$ cat src/rtl/stack_unit_pkg.sv
// Shared stack sizing defaults and operation decode for the operand stack.
// Controller and datapath size their stack ports from the same values.
package stack_unit_pkg;

    localparam int STACK_WIDTH = 8;
    localparam int STACK_DEPTH = 16;

    typedef enum logic [2:0] {
        OP_IDLE,
        OP_PUSH,
        OP_POP,
        OP_TOP,
        OP_REPLACE,
        OP_PUSH_TOP
    } stack_op_e;

    // pop dominates top; push+pop is a replace of the top entry
    function automatic stack_op_e decode_op(input logic push, input logic pop, input logic top);
        stack_op_e op;
        if (push && pop)      op = OP_REPLACE;
        else if (pop)         op = OP_POP;
        else if (push && top) op = OP_PUSH_TOP;
        else if (push)        op = OP_PUSH;
        else if (top)         op = OP_TOP;
        else                  op = OP_IDLE;
        return op;
    endfunction

endpackage

$ cat src/rtl/stack_unit_ram.sv
// Stack register file: one synchronous write port, one asynchronous read port.
// No reset; contents are only observed through valid stack entries.
module stack_unit_ram #(
    parameter int WIDTH = 8,
    parameter int DEPTH = 16,
    parameter int AW    = 4
) (
    input  logic             clk,
    input  logic             we,
    input  logic [AW-1:0]    waddr,
    input  logic [WIDTH-1:0] wdata,
    input  logic [AW-1:0]    raddr,
    output logic [WIDTH-1:0] rdata
);

    logic [WIDTH-1:0] mem [DEPTH];

    always_ff @(posedge clk) begin
        if (we) mem[waddr] <= wdata;
    end

    assign rdata = mem[raddr];

endmodule

$ cat src/rtl/stack_unit.sv
// Operand stack: push/pop/top strobes, registered top-of-stack output, sticky error flags.
// Latency: one cycle per operation, results visible after the edge.
// Backpressure: none; a push when full or a pop when empty is refused and flagged.
module stack_unit
    import stack_unit_pkg::*;
#(
    parameter int WIDTH = STACK_WIDTH,
    parameter int DEPTH = STACK_DEPTH,
    parameter int AW    = $clog2(DEPTH)
) (
    input  logic             clk,
    input  logic             rst,
    input  logic             push,
    input  logic             pop,
    input  logic             top,
    input  logic [WIDTH-1:0] d_in,
    output logic [WIDTH-1:0] d_out,
    output logic [AW:0]      count,
    output logic             empty,
    output logic             full,
    output logic             overflow,
    output logic             underflow
);

    logic [AW:0]      sp, sp_nxt;
    logic [WIDTH-1:0] d_out_nxt, rdata, top_val;
    logic             ovf_nxt, unf_nxt, we;
    logic [AW-1:0]    raddr, waddr;
    stack_op_e        op;

    assign count   = sp;
    assign empty   = (count == '0);
    assign full    = (count == (AW+1)'(DEPTH));
    assign raddr   = sp[AW-1:0] - AW'(1);
    assign top_val = empty ? '0 : rdata;
    assign op      = decode_op(push, pop, top);

    always_comb begin
        sp_nxt    = sp;
        d_out_nxt = d_out;
        ovf_nxt   = overflow;
        unf_nxt   = underflow;
        we        = 1'b0;
        waddr     = sp[AW-1:0];
        case (op)
            OP_POP: begin
                if (empty) begin
                    unf_nxt = 1'b1;
                end else begin
                    d_out_nxt = rdata;
                    sp_nxt    = sp - (AW+1)'(1);
                end
            end
            OP_TOP: d_out_nxt = top_val;
            OP_REPLACE: begin
                // on an empty stack this degrades to a plain push, which cannot overflow
                we = 1'b1;
                if (empty) begin
                    sp_nxt = sp + (AW+1)'(1);
                end else begin
                    d_out_nxt = rdata;
                    waddr     = raddr;
                end
            end
            OP_PUSH, OP_PUSH_TOP: begin
                if (op == OP_PUSH_TOP) d_out_nxt = top_val;
                if (full) begin
                    ovf_nxt = 1'b1;
                end else begin
                    we     = 1'b1;
                    sp_nxt = sp + (AW+1)'(1);
                end
            end
            default: ;
        endcase
    end

    always_ff @(posedge clk or posedge rst) begin
        if (rst) begin
            sp        <= '0;
            d_out     <= '0;
            overflow  <= 1'b0;
            underflow <= 1'b0;
        end else begin
            sp        <= sp_nxt;
            d_out     <= d_out_nxt;
            overflow  <= ovf_nxt;
            underflow <= unf_nxt;
        end
    end

    // a write coinciding with reset is dropped
    stack_unit_ram #(
        .WIDTH (WIDTH),
        .DEPTH (DEPTH),
        .AW    (AW)
    ) u_ram (
        .clk   (clk),
        .we    (we && !rst),
        .waddr (waddr),
        .wdata (d_in),
        .raddr (raddr),
        .rdata (rdata)
    );

endmodule

$ cat config.mk
export PLATFORM = ihp-sg13g2
export DESIGN_NAME = stack_unit
export DESIGN_NICKNAME = d
export VERILOG_FILES = /design/src/rtl/stack_unit_pkg.sv /design/src/rtl/stack_unit_ram.sv /design/src/rtl/stack_unit.sv
export SDC_FILE = /design/constraint.sdc
export NUM_CORES = 1
export LEC_CHECK = 0
export ABC_AREA = 1
export BUFFER_PORTS_ARGS = -buffer_cell sg13g2_buf_2
export CORE_ASPECT_RATIO = 1.2
export CORE_UTILIZATION = 60
export DETAILED_ROUTE_END_ITERATION = 6
export PLACE_DENSITY = 0.84
export SLEW_MARGIN = 15
export SYNTH_ARGS = -nofsm -noshare
export SYNTH_HDL_FRONTEND = slang
export SYNTH_SLANG_ARGS = --single-unit
$ cat constraint.sdc
create_clock -name clk -period 1.8 [get_ports clk]
set_clock_uncertainty 0.1 [all_clocks]
set_input_delay 0.09 -clock clk [delete_from_list [all_inputs] [get_ports clk]]
set_output_delay 0.09 -clock clk [all_outputs]
set_load 0.005 [all_outputs]
# == Yosys cells after proc, flatten, opt, wreduce, memory -nomap -nowiden ==
# Memory sizes are Yosys's and may differ from the RTL's.
# Cells that the tools add are included.
# totals
wordCells,51
register_bits,15
output_inout_bits,17
in_bits,13
mem_bits_rw,128
n_memories,1
# memory_table
memory,words,word_bits,rd,rd_ports_with_merged_regs,wr,line_no,text
u_ram.mem,16,8,1,0,1,stack_unit_ram.sv:16,logic [WIDTH-1:0] mem [DEPTH];
# op_classes
n_addsub,3
eq_ne,11
n_mux,19
reduce_logical,13
# op_table
op,n
$mux W8,3
$pmux W8 S3,1
$mux W5,3
$pmux W5 S3,1
$ne A2 B2 Y1 const B,5
$mux W3,3
$mux W4,2
$eq A3 B2 Y1 const B,2
$eq A3 B3 Y1 const B,2
$reduce_bool A3 Y1,2
$add A5 B1 Y5 const B,1
$eq A5 B5 Y1 const B,1
$logic_not A5 Y1,1
$sub A5 B1 Y5 const B,1
$mux W2,2
$reduce_and A2 Y1,2
$reduce_and A4 Y1,1
$reduce_or A2 Y1,2
$sub A4 B1 Y4 const B,1
$eq A3 B1 Y1 const B,1
$logic_and A1 B1 Y1,3
$mux W1,3
$reduce_and A3 Y1,1
$pmux W1 S2,1
$logic_not A1 Y1,1

# == Logic depth before layout (Yosys ltp) ==
# Gate-level depths: netlist of the first run.
# logic_depth
depth_word,11
mapped_depth,15
ltp_nobuf,11

# == Modules after synthesis ==
# A second synthesis of the first run with hierarchy kept.
# unflattened
hier_cells,896
area_unflattened_um2,13330.4
# modules_own_cells
mod,n_inst,area_per_inst_um2,seq_area_each_um2,cells_per_inst
stack_unit_ram,1,11730.1,6270.6,774
stack_unit,1,1600.3,734.8,122

# == Worst setup path before layout of the first run ==
# Ideal clock, no wire load.
# synth_path
kind,reg-to-reg
startpoint,register sp[1] (netlist: count[1])
endpoint,memory u_ram.mem[1][7]
t_required_ps,1582
slack_ps,397
period_less_slack_ps,1403
t_arrival_ps,1185
setup_time_ps,118
path_stages_with_launch,12
path_buffers,4
cell_sequence,dfrbpq_1 buf_8 nor2_2 buf_8 nand4_1 buf_4 nand3_1 nand2_2 nor3_2 buf_8 nand3_1 nand2_1
# synth_between
elab_chain_len,6
elab_cells_between_ends,10
cone_classes,1 x add/sub; 1 x eq/ne; 6 x mux; 2 x reduce/logical
# synth_lines
item,line_no,text
from (decl),stack_unit.sv:25,"logic [AW:0] sp, sp_nxt;"
from (signal assigned),stack_unit.sv:85,sp <= sp_nxt;
$eq A5 B5 Y1,stack_unit.sv:33,assign full = (count == (AW+1)'(DEPTH));
$mux W1,stack_unit.sv:67,if (full) begin
$pmux W1 S2,stack_unit.sv:45,case (op)
$logic_and A1 B1 Y1,stack_unit.sv:99,".we (we && !rst),"
$mux W1,stack_unit_ram.sv:19,if (we) mem[waddr] <= wdata;
$mux W1 (implied by the code),stack_unit_ram.sv:19,
to (decl),stack_unit_ram.sv:16,
# Parallel ways exist; a longest one is shown, timed or not.

# == Worst setup path in the final report of the first run ==
# layout_path
startpoint,register sp[1] (netlist: count[1])
endpoint,memory u_ram.mem[11][4]
# The elaborated chain is that of the path after synthesis.

==> reports/results.tsv, run 1 <==
metric	value	unit
clock latency at the later pin of the worst-skew pair	0.37	ns
max-fanout violation count	1	
DRC viols	0	
critical path buffer and inverter count	2	
port bufs	29	
violated checks	fanout limit	
Synth Area per Inst	15.0	sq um
crit path cell chain	nor2_2 > nand3_1 > nor3_1 > nor3_1 > nand2_1 > nor2_2 > buf_8 > buf_1 > nand2_2 > nand2_1 > nand2_1	
total CTS buffers	49	
Critical Path Sink Type	register	
status	complete, but fails checks	
P per Cell Area	868	nW/um^2
number of I/O pins	30	
synth unique cells	26	
largest family of logic cells by synthesized area	simple AND/OR/NAND/NOR gates	
Detailed Routing Iterations Pass 1	5	
mux contribution to synthesized area	0	%
PnR worst setup slack	0.0765	ns
Synth warnings	1	
initial core utilization	61.7	%
row count	43	
Worst Hold Class	in2reg	
Clock transition at path regs	0.03	ns
Wirelength per Cell	26.0	um
Synth Flop Type	dfrbpq_1	
XOR/XNOR Fraction of Synth Area	0.732	%
WP data arrival	1.87	ns
Max Clk Rate	580	MHz
Post-Route WL	31400	um
nets@finish	1207	
Vert. Die Dim	202	um
fill count	951	
share of layout cells above drive strength 1	13.3	%
most frequent cells in the layout	328 x nand2_1, 168 x nand3_1, 143 x dfrbpq_1	
CP delay by family, top	simple AND/OR/NAND/NOR gates	
Final Hold Viols	0	
pre-CTS setup slack	0.00231	ns
final non-filler cell total	1207	
Die Span X	174	um
Seq/Total Area, Yosys	50.5	%
CORE AREA	22500	sq um
total congestion overflow	0	
Max VDD drop	17.0	mV
Top cell by count, worst path	nand2_1	
DP HPWL	22400	um
TritonCTS clock tree	done	
CTS root buffer	buf_8	
register bit total from synthesis	143	
Mapped Area	13900	sq um
FF-to-FF setup slack	0.08	ns
Die ar.	35000	sq um
antenna violations before repair	0	
Register Area	7010	sq um
Compound-Gate Fraction of Synth Area	6.31	%
Syn Inst Count	924	
Setup TNS Final	0	ns
type of origin of the critical path	register	
largest net degree at the start of global routing	17	
crit share post-route	95.7	%
# Taps	0	
DR vias/cell	6.04	
Routed Antenna Nets	0	
first-pass GRT wire length	48500	um
Max Cap Viol	0	
Overall Global Routing Usage	12.2	%
most common cell after layout, fill and taps aside	nand2_1	
initial drt markers	617	
CP max stage delay	0.25	ns
Final Critical Period	1.72	ns
simple-gate area share of the yosys netlist	34.9	%
slowest stage cell, crit path	nand3_1	
CTS sink count	143	
area of the multi-input gates	5830	sq um
normalized max-slew margin	83.7	%
Pleak	0.463	uW
Area Growth Syn to Fin	22.5	%
Crit Path Class	reg2reg	
via count	7292	
Ant. Diodes	0	
vias in the first global route	7171	
Critical Path RT	1.95	ns
CP max FO	8	
Worst-Margin Slew	0.408	ns
Final GP Congestion	0.580	
DP Cell Count	1129	
H-Tree Level Count	5	
Setup Viol. Count Final	0	
Final Slew Violations	0	
final hold slack	0.0172	ns
Longest Clk Path Bufs	3	
[layer usage]
metal   wire length (um)  share of wire (%)  global-route usage [%]  vias up
Metal1                 -                  -                       -     3571
Metal2             15200                 48                    32.6     3268
Metal3             12900                 41                    17.4      447
Metal4              3220                 10                    1.08        6
Metal5                70               0.22                       0        -
[where the power goes]
part           internal, uW  switching [uW]
combinational          1560            2680
sequential             6210             477
clock                  2660            1170
total                 10400            4320
[cell type report]
cell class                 instances  share of cell area [%]
clock inverter                    15                   0.480
clock buffer                      49                    8.85
multi-input combinational        686                    34.3
timing repair buffer             164                    8.87
sequential                       143                    41.2
inverter                          22                   0.811
tie                              128                    5.47
[worst paths after layout]
| kind | startpoint | to | cells after the start |
|---|---|---|---|
| setup / recovery | count[1] | u_ram.mem[11][4] | 11 |
| hold reg to reg | u_ram.mem[9][3] | u_ram.mem[9][3] | 2 |
| setup reg to reg | count[1] | u_ram.mem[11][4] | 11 |
| max in group asynchronous | rst | d_out[6] | 5 |
| hold / removal | top | d_out[5] | 4 |
| min in group asynchronous | rst | count[1] | 4 |
[registers in the layout (all words and copies together), names as in the netlist]
name and cells:
u_ram.mem 128, underflow 1, overflow 1, count 5, d_out 8
[cell families (layout without fill, tap and decap cells)]
| kind of cell | after synthesis | count (layout) |
|---|---|---|
| XOR/XNOR | 7 | 7 |
| AND/OR/NAND/NOR | 590 | 590 |
| flip-flops | 143 | 143 |
| AO/OA/AOI/OAI | 89 | 89 |
| other | 1 | 128 |
| buffers and inverters | 94 | 250 |
[worst register-to-register path: cells and delay by family (launching register included)]
kind / cells / stage delay [ns]
buffers and inverters: 2 / 0.19
flip-flops: 1 / 0.18
AND/OR/NAND/NOR: 9 / 1.13
[synth_stat cells (3+ instances only)]
library cell	n	area (sq um)
buf_8	14	330
buf_4	16	232
nand3_1	168	1520
nor2_2	9	98.0
nand2b_1	7	63.5
a21oi_1	17	154
buf_2	20	181
nand4_1	6	65.3
nand2_2	28	305
nor3_1	3	27.2
xnor2_1	6	87.1
nor2b_1	25	227
o21ai_1	41	372
nand2_1	328	2380
nor2_1	11	79.8
a22oi_1	24	260
nor2b_2	3	38.1
inv_2	4	29.0
buf_1	22	160
dfrbpq_1	143	7010
a21o_1	7	88.9
inv_1	16	87.1
[metrics by stage]
stage                     util [%]  total power (uW)  instance area (sq um)
final                         75.6             14800                  17000
after global placement        67.6             10500                  15200
after CTS                     75.4             14600                  17000
after global routing          75.6             15400                  17000
after floorplan                  -              9370                  14800
after detailed placement      67.6             10700                  15200
[what timing repair did]
action | 4_1_cts | 5_1_grt
endpoints found under the setup margin | 1 | 41
endpoints found under the hold margin | 36 | 0
pin swaps | 0 | 2
setup buffers | 0 | 3
hold buffers | 11 | 0
cloned | 0 | 0
gates resized for setup | 1 | 8
Note: power is estimated with default switching activity, not from simulation.
==> run 2: changes to the inputs <==
Settings changed: BUFFER_PORTS_ARGS -buffer_cell sg13g2_buf_2 to -buffer_cell sg13g2_buf_1, CORE_UTILIZATION 60 to 61, CTS_CLUSTER_DIAMETER set to 80, PLACE_DENSITY 0.84 to 0.85.
==> run 2 against run 1 <==
The run still ends with fanout limit unresolved. Global-route usage about the same. Sequential share of layout area fell by 0.26 points. Non-clock buffer count rose by 8. Clock-buffer cell count unchanged. Core utilization up 1.0 points. Critical endpoint is now u_ram.mem[7][5].
==> reports/results.tsv, run 2 (synthesized netlist as in run 1, its figures left out) <==
metric	value	unit	change
Area Growth Syn to Fin	23.3	%	
net switching power	4370	uW	+1.1%
DP HPWL	21800	um	-2.5%
part of the power in registers	45.2	%	about the same
P per Cell Area	868	nW/um^2	about the same
most common cell after layout, fill and taps aside	nand2_1		
Overall Global Routing Usage	12.2	%	about the same
Max VDD drop	28.2	mV	+66%
final core occ	76.7	%	+1.0 points
Vert. Die Dim	200	um	-0.68%
internal cell power	10500	uW	+0.48%
pre-CTS setup slack	0.0177	ns	+0.0154 ns
Metal3 routed WL	12300	um	-4.8%
Routed Antenna Nets	0		unchanged
first-pass GRT wire length	47400	um	-2.3%
Detailed Routing Iterations Pass 1	5		unchanged
Setup Viol. Count Final	0		unchanged
Worst-Margin Slew	0.430	ns	+0.0221 ns
Wirelength per Cell	26.2	um	+0.66%
Pleak	0.462	uW	-0.38%
largest net degree at the start of global routing	17		unchanged
DR vias/cell	6.16		+1.9%
Ant. Diodes	0		unchanged
type of origin of the critical path	register		
Clock Power Share	25.9	%	about the same
vias in the first global route	7012		-2.2%
Detail Route Metal4 WL	3830	um	+19%
CORE AREA	22300	sq um	-0.69%
Final Hold Viols	0		unchanged
via count	7483		+2.6%
Clock transition at path regs	0.03	ns	about the same
Final Critical Period	1.78	ns	+0.0541 ns
max-fanout violation count	1		unchanged
port bufs	29		unchanged
DRC viols	0		unchanged
crit share post-route	98.8	%	+3.0 points
H-Tree Level Count	5		unchanged
max FFs per register	128		unchanged
CTS root buffer	buf_8		
nets@finish	1215		+0.66%
CP max FO	8		unchanged
Critical Path RT	1.95	ns	about the same
r2r worst-path depth	12		+1
PnR worst setup slack	0.0224	ns	-0.0541 ns
number of I/O pins	30		unchanged
Setup TNS Final	0	ns	unchanged
Longest Clk Path Bufs	3		unchanged
status	complete, but fails checks		
Worst Hold Depth	4		unchanged
Die ar.	34600	sq um	-1.3%
Max Cap Viol	0		unchanged
Final Slew Violations	0		unchanged
total CTS buffers	49		unchanged
Max Clk Rate	563	MHz	-3.0%
initial core utilization	62.2	%	+0.43 points
Crit Path Class	reg2reg		
clock latency at the later pin of the worst-skew pair	0.37	ns	about the same
# Taps	0		unchanged
most frequent cells in the layout	328 x nand2_1, 168 x nand3_1, 143 x dfrbpq_1		
Worst Hold Class	in2reg		
Die Span X	173	um	-0.66%
antenna violations before repair	0		unchanged
total congestion overflow	0		unchanged
CTS sink count	143		unchanged
Metal2 Wirelength	15400	um	+1.5%
WP data arrival	1.93	ns	+0.06 ns
Post-Route WL	31800	um	+1.3%
Comb pwr share	28.9	%	+0.2 points
normalized max-slew margin	82.8	%	-0.88 points
largest reg by FF count	u_ram.mem		
row count	43		unchanged
Critical Path Sink Type	register		
FF-to-FF setup slack	0.02	ns	-0.05 ns
initial drt markers	668		+8.3%
violated checks	fanout limit		
Final GP Congestion	0.507		-13%
final hold slack	0.0477	ns	+0.0304 ns
TritonCTS clock tree	done		
Sw Share	29.4	%	+0.13 points
share of layout cells above drive strength 1	11.5	%	-1.7 points
run 2: metal layers:
metal   part of all wire [%]  track usage [%]  up-vias
Metal4                    12             1.75       48
Metal2                    48             31.4     3336
Metal3                    39             17.4      504
Metal5                  0.84                0        -
Metal1                     -                -     3595
run 2: cell type report:
| type | count | area, sq um |
|---|---|---|
| Multi-Input combinational cell | 686 | 5830 |
| Tie cell | 128 | 929 |
| Clock buffer | 49 | 1500 |
| Timing Repair Buffer | 172 | 1610 |
| Inverter | 22 | 143 |
| Sequential cell | 143 | 7010 |
| Fill cell | 871 | 5210 |
| Clock inverter | 15 | 81.6 |
run 2: worst paths after layout:
| path | endpoint | start |
|---|---|---|
| hold reg to reg | overflow | overflow |
| setup / recovery | u_ram.mem[7][5] | count[0] |
| setup reg to reg | u_ram.mem[7][5] | count[0] |
| hold / removal | d_out[2] | top |
| max in group asynchronous | d_out[5] | rst |
| min in group asynchronous | count[0] | rst |
run 2: critical path, cell delays in order (launching register included):
cell      delay [ns]
dfrbpq_1        0.19
nor2_2          0.08
buf_4           0.13
inv_2           0.10
nand2_1         0.07
nand3_1         0.12
nand2_2         0.09
nand2_1         0.12
nor2_2          0.14
buf_1           0.19
nand2_2         0.19
nand2_1         0.07
nand2_1         0.05
run 2: repair_timing:
| item | in CTS | in global routing |
|---|---|---|
| gates resized for setup | 1 | 27 |
| endpoints found under the hold margin | 28 | 0 |
| setup endpoints to repair | 11 | 127 |
| pin swaps | 1 | 7 |
| setup buffers | 0 | 12 |
| hold buffers | 10 | 0 |
run 2: power by group through the flow:
| stage | logic (uW) | clock network (uW) | registers, uW |
|---|---|---|---|
| 2_1_floorplan | 2800 | 0 | 6570 |
| 3_3_place_gp | 3850 | 0 | 6660 |
| 3_5_place_dp | 3940 | 0 | 6700 |
| 4_1_cts | 4050 | 3820 | 6690 |
| 5_1_grt | 4700 | 3980 | 6780 |
| 6_report | 4290 | 3850 | 6710 |
run 2: per-stage QoR:
| stage | cell area (sq um) | total power (uW) | instances |
|---|---|---|---|
| after global routing | 17100 | 15500 | 1215 |
| after floorplan | 14800 | 9370 | 1051 |
| after CTS | 16900 | 14600 | 1203 |
| after global placement | 15200 | 10500 | 1129 |
| final | 17100 | 14900 | 1215 |
| after detailed placement | 15200 | 10600 | 1129 |
==> run 3: changes to the inputs <==
Settings changed: RECOVER_POWER set to 50.
Clock period 1.8 ns to 2 ns, I/O delays scaled along.
==> run 3 against run 2 <==
The flow still finishes with violations (fanout limit). Worst hold slack better by 0.098 ns. Fmax is 4.9% lower. Clock-buffer cell count did not move. Setup slack better by 0.11 ns. First-iteration DRC count increased by 8.4%. Core utilization shrank 0.83 points. Critical endpoint is now u_ram.mem[6][3]. Flip-flop and latch count is the same. Cell count fell by 0.25%. Sequential power shrank 9.5%. Total power shrank 11%. Clock power decreased by 9.6%. Register-to-register slack gained 0.11 ns.
==> reports/results.tsv, run 3 (synthesized netlist as in run 1, its figures left out) <==
metric	value	unit	change
Metal2 Wirelength	15900	um	+2.9%
nets@finish	1212		-0.25%
Comb pwr share	28.0	%	-0.9 points
slowest stage cell, crit path	nand4_1		
TritonCTS clock tree	done		
crit share post-route	93.5	%	-5.3 points
Area Growth Syn to Fin	22.0	%	
Detailed Routing Iterations Pass 1	5		unchanged
row count	43		unchanged
H-Tree Level Count	5		unchanged
Final Slew Violations	0		unchanged
Max Clk Rate	535	MHz	-4.9%
fill count	907		+4.1%
final hold slack	0.146	ns	+0.0982 ns
initial core utilization	62.2	%	unchanged
DRC viols	0		unchanged
violated checks	fanout limit		
crit path cell chain	inv_1 > nand4_1 > nand3_1 > nand2_2 > buf_1 > nor2_2 > buf_1 > buf_1 > nand2_2 > nand2_1 > nand2_1		
Max VDD drop	16.1	mV	-43%
Max Cap Viol	0		unchanged
CP max stage delay	0.24	ns	+0.05 ns
Die ar.	34600	sq um	unchanged
CTS root buffer	buf_8		
critical path buffer and inverter count	4		+1
Final Critical Period	1.87	ns	+0.0920 ns
FF-to-FF setup slack	0.13	ns	+0.11 ns
Routed Antenna Nets	0		unchanged
Placement Cell Area	15000	sq um	-0.71%
normalized max-slew margin	80.8	%	-2.0 points
CORE AREA	22300	sq um	unchanged
Crit Path Class	reg2reg		
Post-Route WL	33000	um	+3.8%
CP delay by family, top	simple AND/OR/NAND/NOR gates		
Wirelength per Cell	27.2	um	+4.0%
DR vias/cell	6.25		+1.6%
CP max FO	8		unchanged
final non-filler cell total	1212		-0.25%
total congestion overflow	0		unchanged
DP HPWL	22500	um	+3.1%
Final GP Congestion	0.500		-1.4%
RSZ-0062 raised after global routing	no		
port bufs	29		unchanged
Vert. Die Dim	200	um	unchanged
Longest Clk Path Bufs	3		unchanged
number of I/O pins	30		unchanged
first-pass GRT wire length	50500	um	+6.6%
largest net degree at the start of global routing	17		unchanged
part of the power in registers	45.8	%	+0.6 points
reg2reg end	u_ram.mem[6][3]		
vias in the first global route	7258		+3.5%
antenna violations before repair	0		unchanged
total CTS buffers	49		unchanged
most frequent cells in the layout	329 x nand2_1, 168 x nand3_1, 143 x dfrbpq_1		
fin area	16900	sq um	-1.1%
Pleak	0.461	uW	-0.18%
max FFs per register	128		unchanged
Sw Share	30.0	%	+0.62 points
P per Cell Area	784	nW/um^2	-9.7%
r2r worst-path depth	11		-1
RR Startpoint	count[2]		
via count	7581		+1.3%
WP data arrival	2.02	ns	+0.09 ns
Setup TNS Final	0	ns	unchanged
initial drt markers	724		+8.4%
Critical Path RT	2.15	ns	+0.20 ns
net switching power	3980	uW	-8.8%
status	complete, but fails checks		
# Taps	0		unchanged
largest reg by FF count	u_ram.mem		
clock latency at the later pin of the worst-skew pair	0.37	ns	about the same
CTS sink count	143		unchanged
Ant. Diodes	0		unchanged
Detail Route Metal4 WL	3890	um	+1.6%
Die Span X	173	um	unchanged
Metal3 routed WL	13200	um	+7.5%
Clock Power Share	26.3	%	+0.4 points
share of layout cells above drive strength 1	9.57	%	-2.0 points
Setup Viol. Count Final	0		unchanged
internal cell power	9280	uW	-11%
most common cell after layout, fill and taps aside	nand2_1		
Overall Global Routing Usage	13.0	%	+0.74 points
Top cell by count, worst path	buf_1		
DP Cell Count	1130		+0.089%
Clock transition at path regs	0.03	ns	about the same
max-fanout violation count	1		unchanged
Critical Path Sink Type	register		
Worst-Margin Slew	0.481	ns	+0.0511 ns
Worst Hold Class	in2async		
Final Hold Viols	0		unchanged
type of origin of the critical path	register		
## run 3: cell count changes in the layout (fill, tap and decap cells not counted), sizes merged
cell         delta
buf             -5
dlygate4sd3     +2
## run 3: through the flow
| step | total power [uW] | util [%] | worst slack [ns] |
|---|---|---|---|
| after floorplan | 8430 | - | 0.597 |
| after global placement | 9370 | 67.4 | 0.201 |
| after detailed placement | 9480 | 67.4 | 0.159 |
| after CTS | 13100 | 75.4 | 0.102 |
| after global routing | 13800 | 75.8 | 0.00837 |
| final | 13300 | 75.8 | 0.130 |
## run 3: worst max path at each step
stage,from,endpoint,depth (start not counted)
after floorplan,count[1],u_ram.mem[1][7],11
after global placement,count[0],u_ram.mem[15][7],11
after detailed placement,count[0],u_ram.mem[15][0],11
after CTS,count[0],u_ram.mem[15][3],11
after global routing,count[1],u_ram.mem[4][7],13
final,count[2],u_ram.mem[6][3],11
## run 3: routing by layer
layer,vias up,part of all wire [%],global-route usage [%]
Metal3,548,40,18.1
Metal1,3589,-,-
Metal5,-,0.088,0
Metal2,3436,48,33.5
Metal4,8,12,1.97
## run 3: cell type report
class	instances	area, sq um	area share [%]
timing repair buffer	169	1440	8.51
clock buffer	49	1500	8.89
tie	128	929	5.49
clock inverter	15	81.6	0.483
sequential	143	7010	41.4
inverter	22	136	0.804
multi-input combinational	686	5820	34.4
## run 3: tightest hold or removal path, stage by stage
cell,delay (ns)
buf_1,0.07
inv_1,0.06
buf_1,0.23
## run 3: what timing repair did
item	4_1_cts	5_1_grt
endpoints found under the setup margin	0	48
setup buffers	0	6
resized for setup	0	8
hold buffers	12	0
endpoints found under the hold margin	32	0
## run 3: power by group through the flow
stage          logic, uW  clock network [uW]  registers (uW)
2_1_floorplan       2520                   0            5910
3_3_place_gp        3340                   0            6020
3_5_place_dp        3420                   0            6060
4_1_cts             3550                3470            6050
5_1_grt             4060                3590            6140
6_report            3710                3480            6070
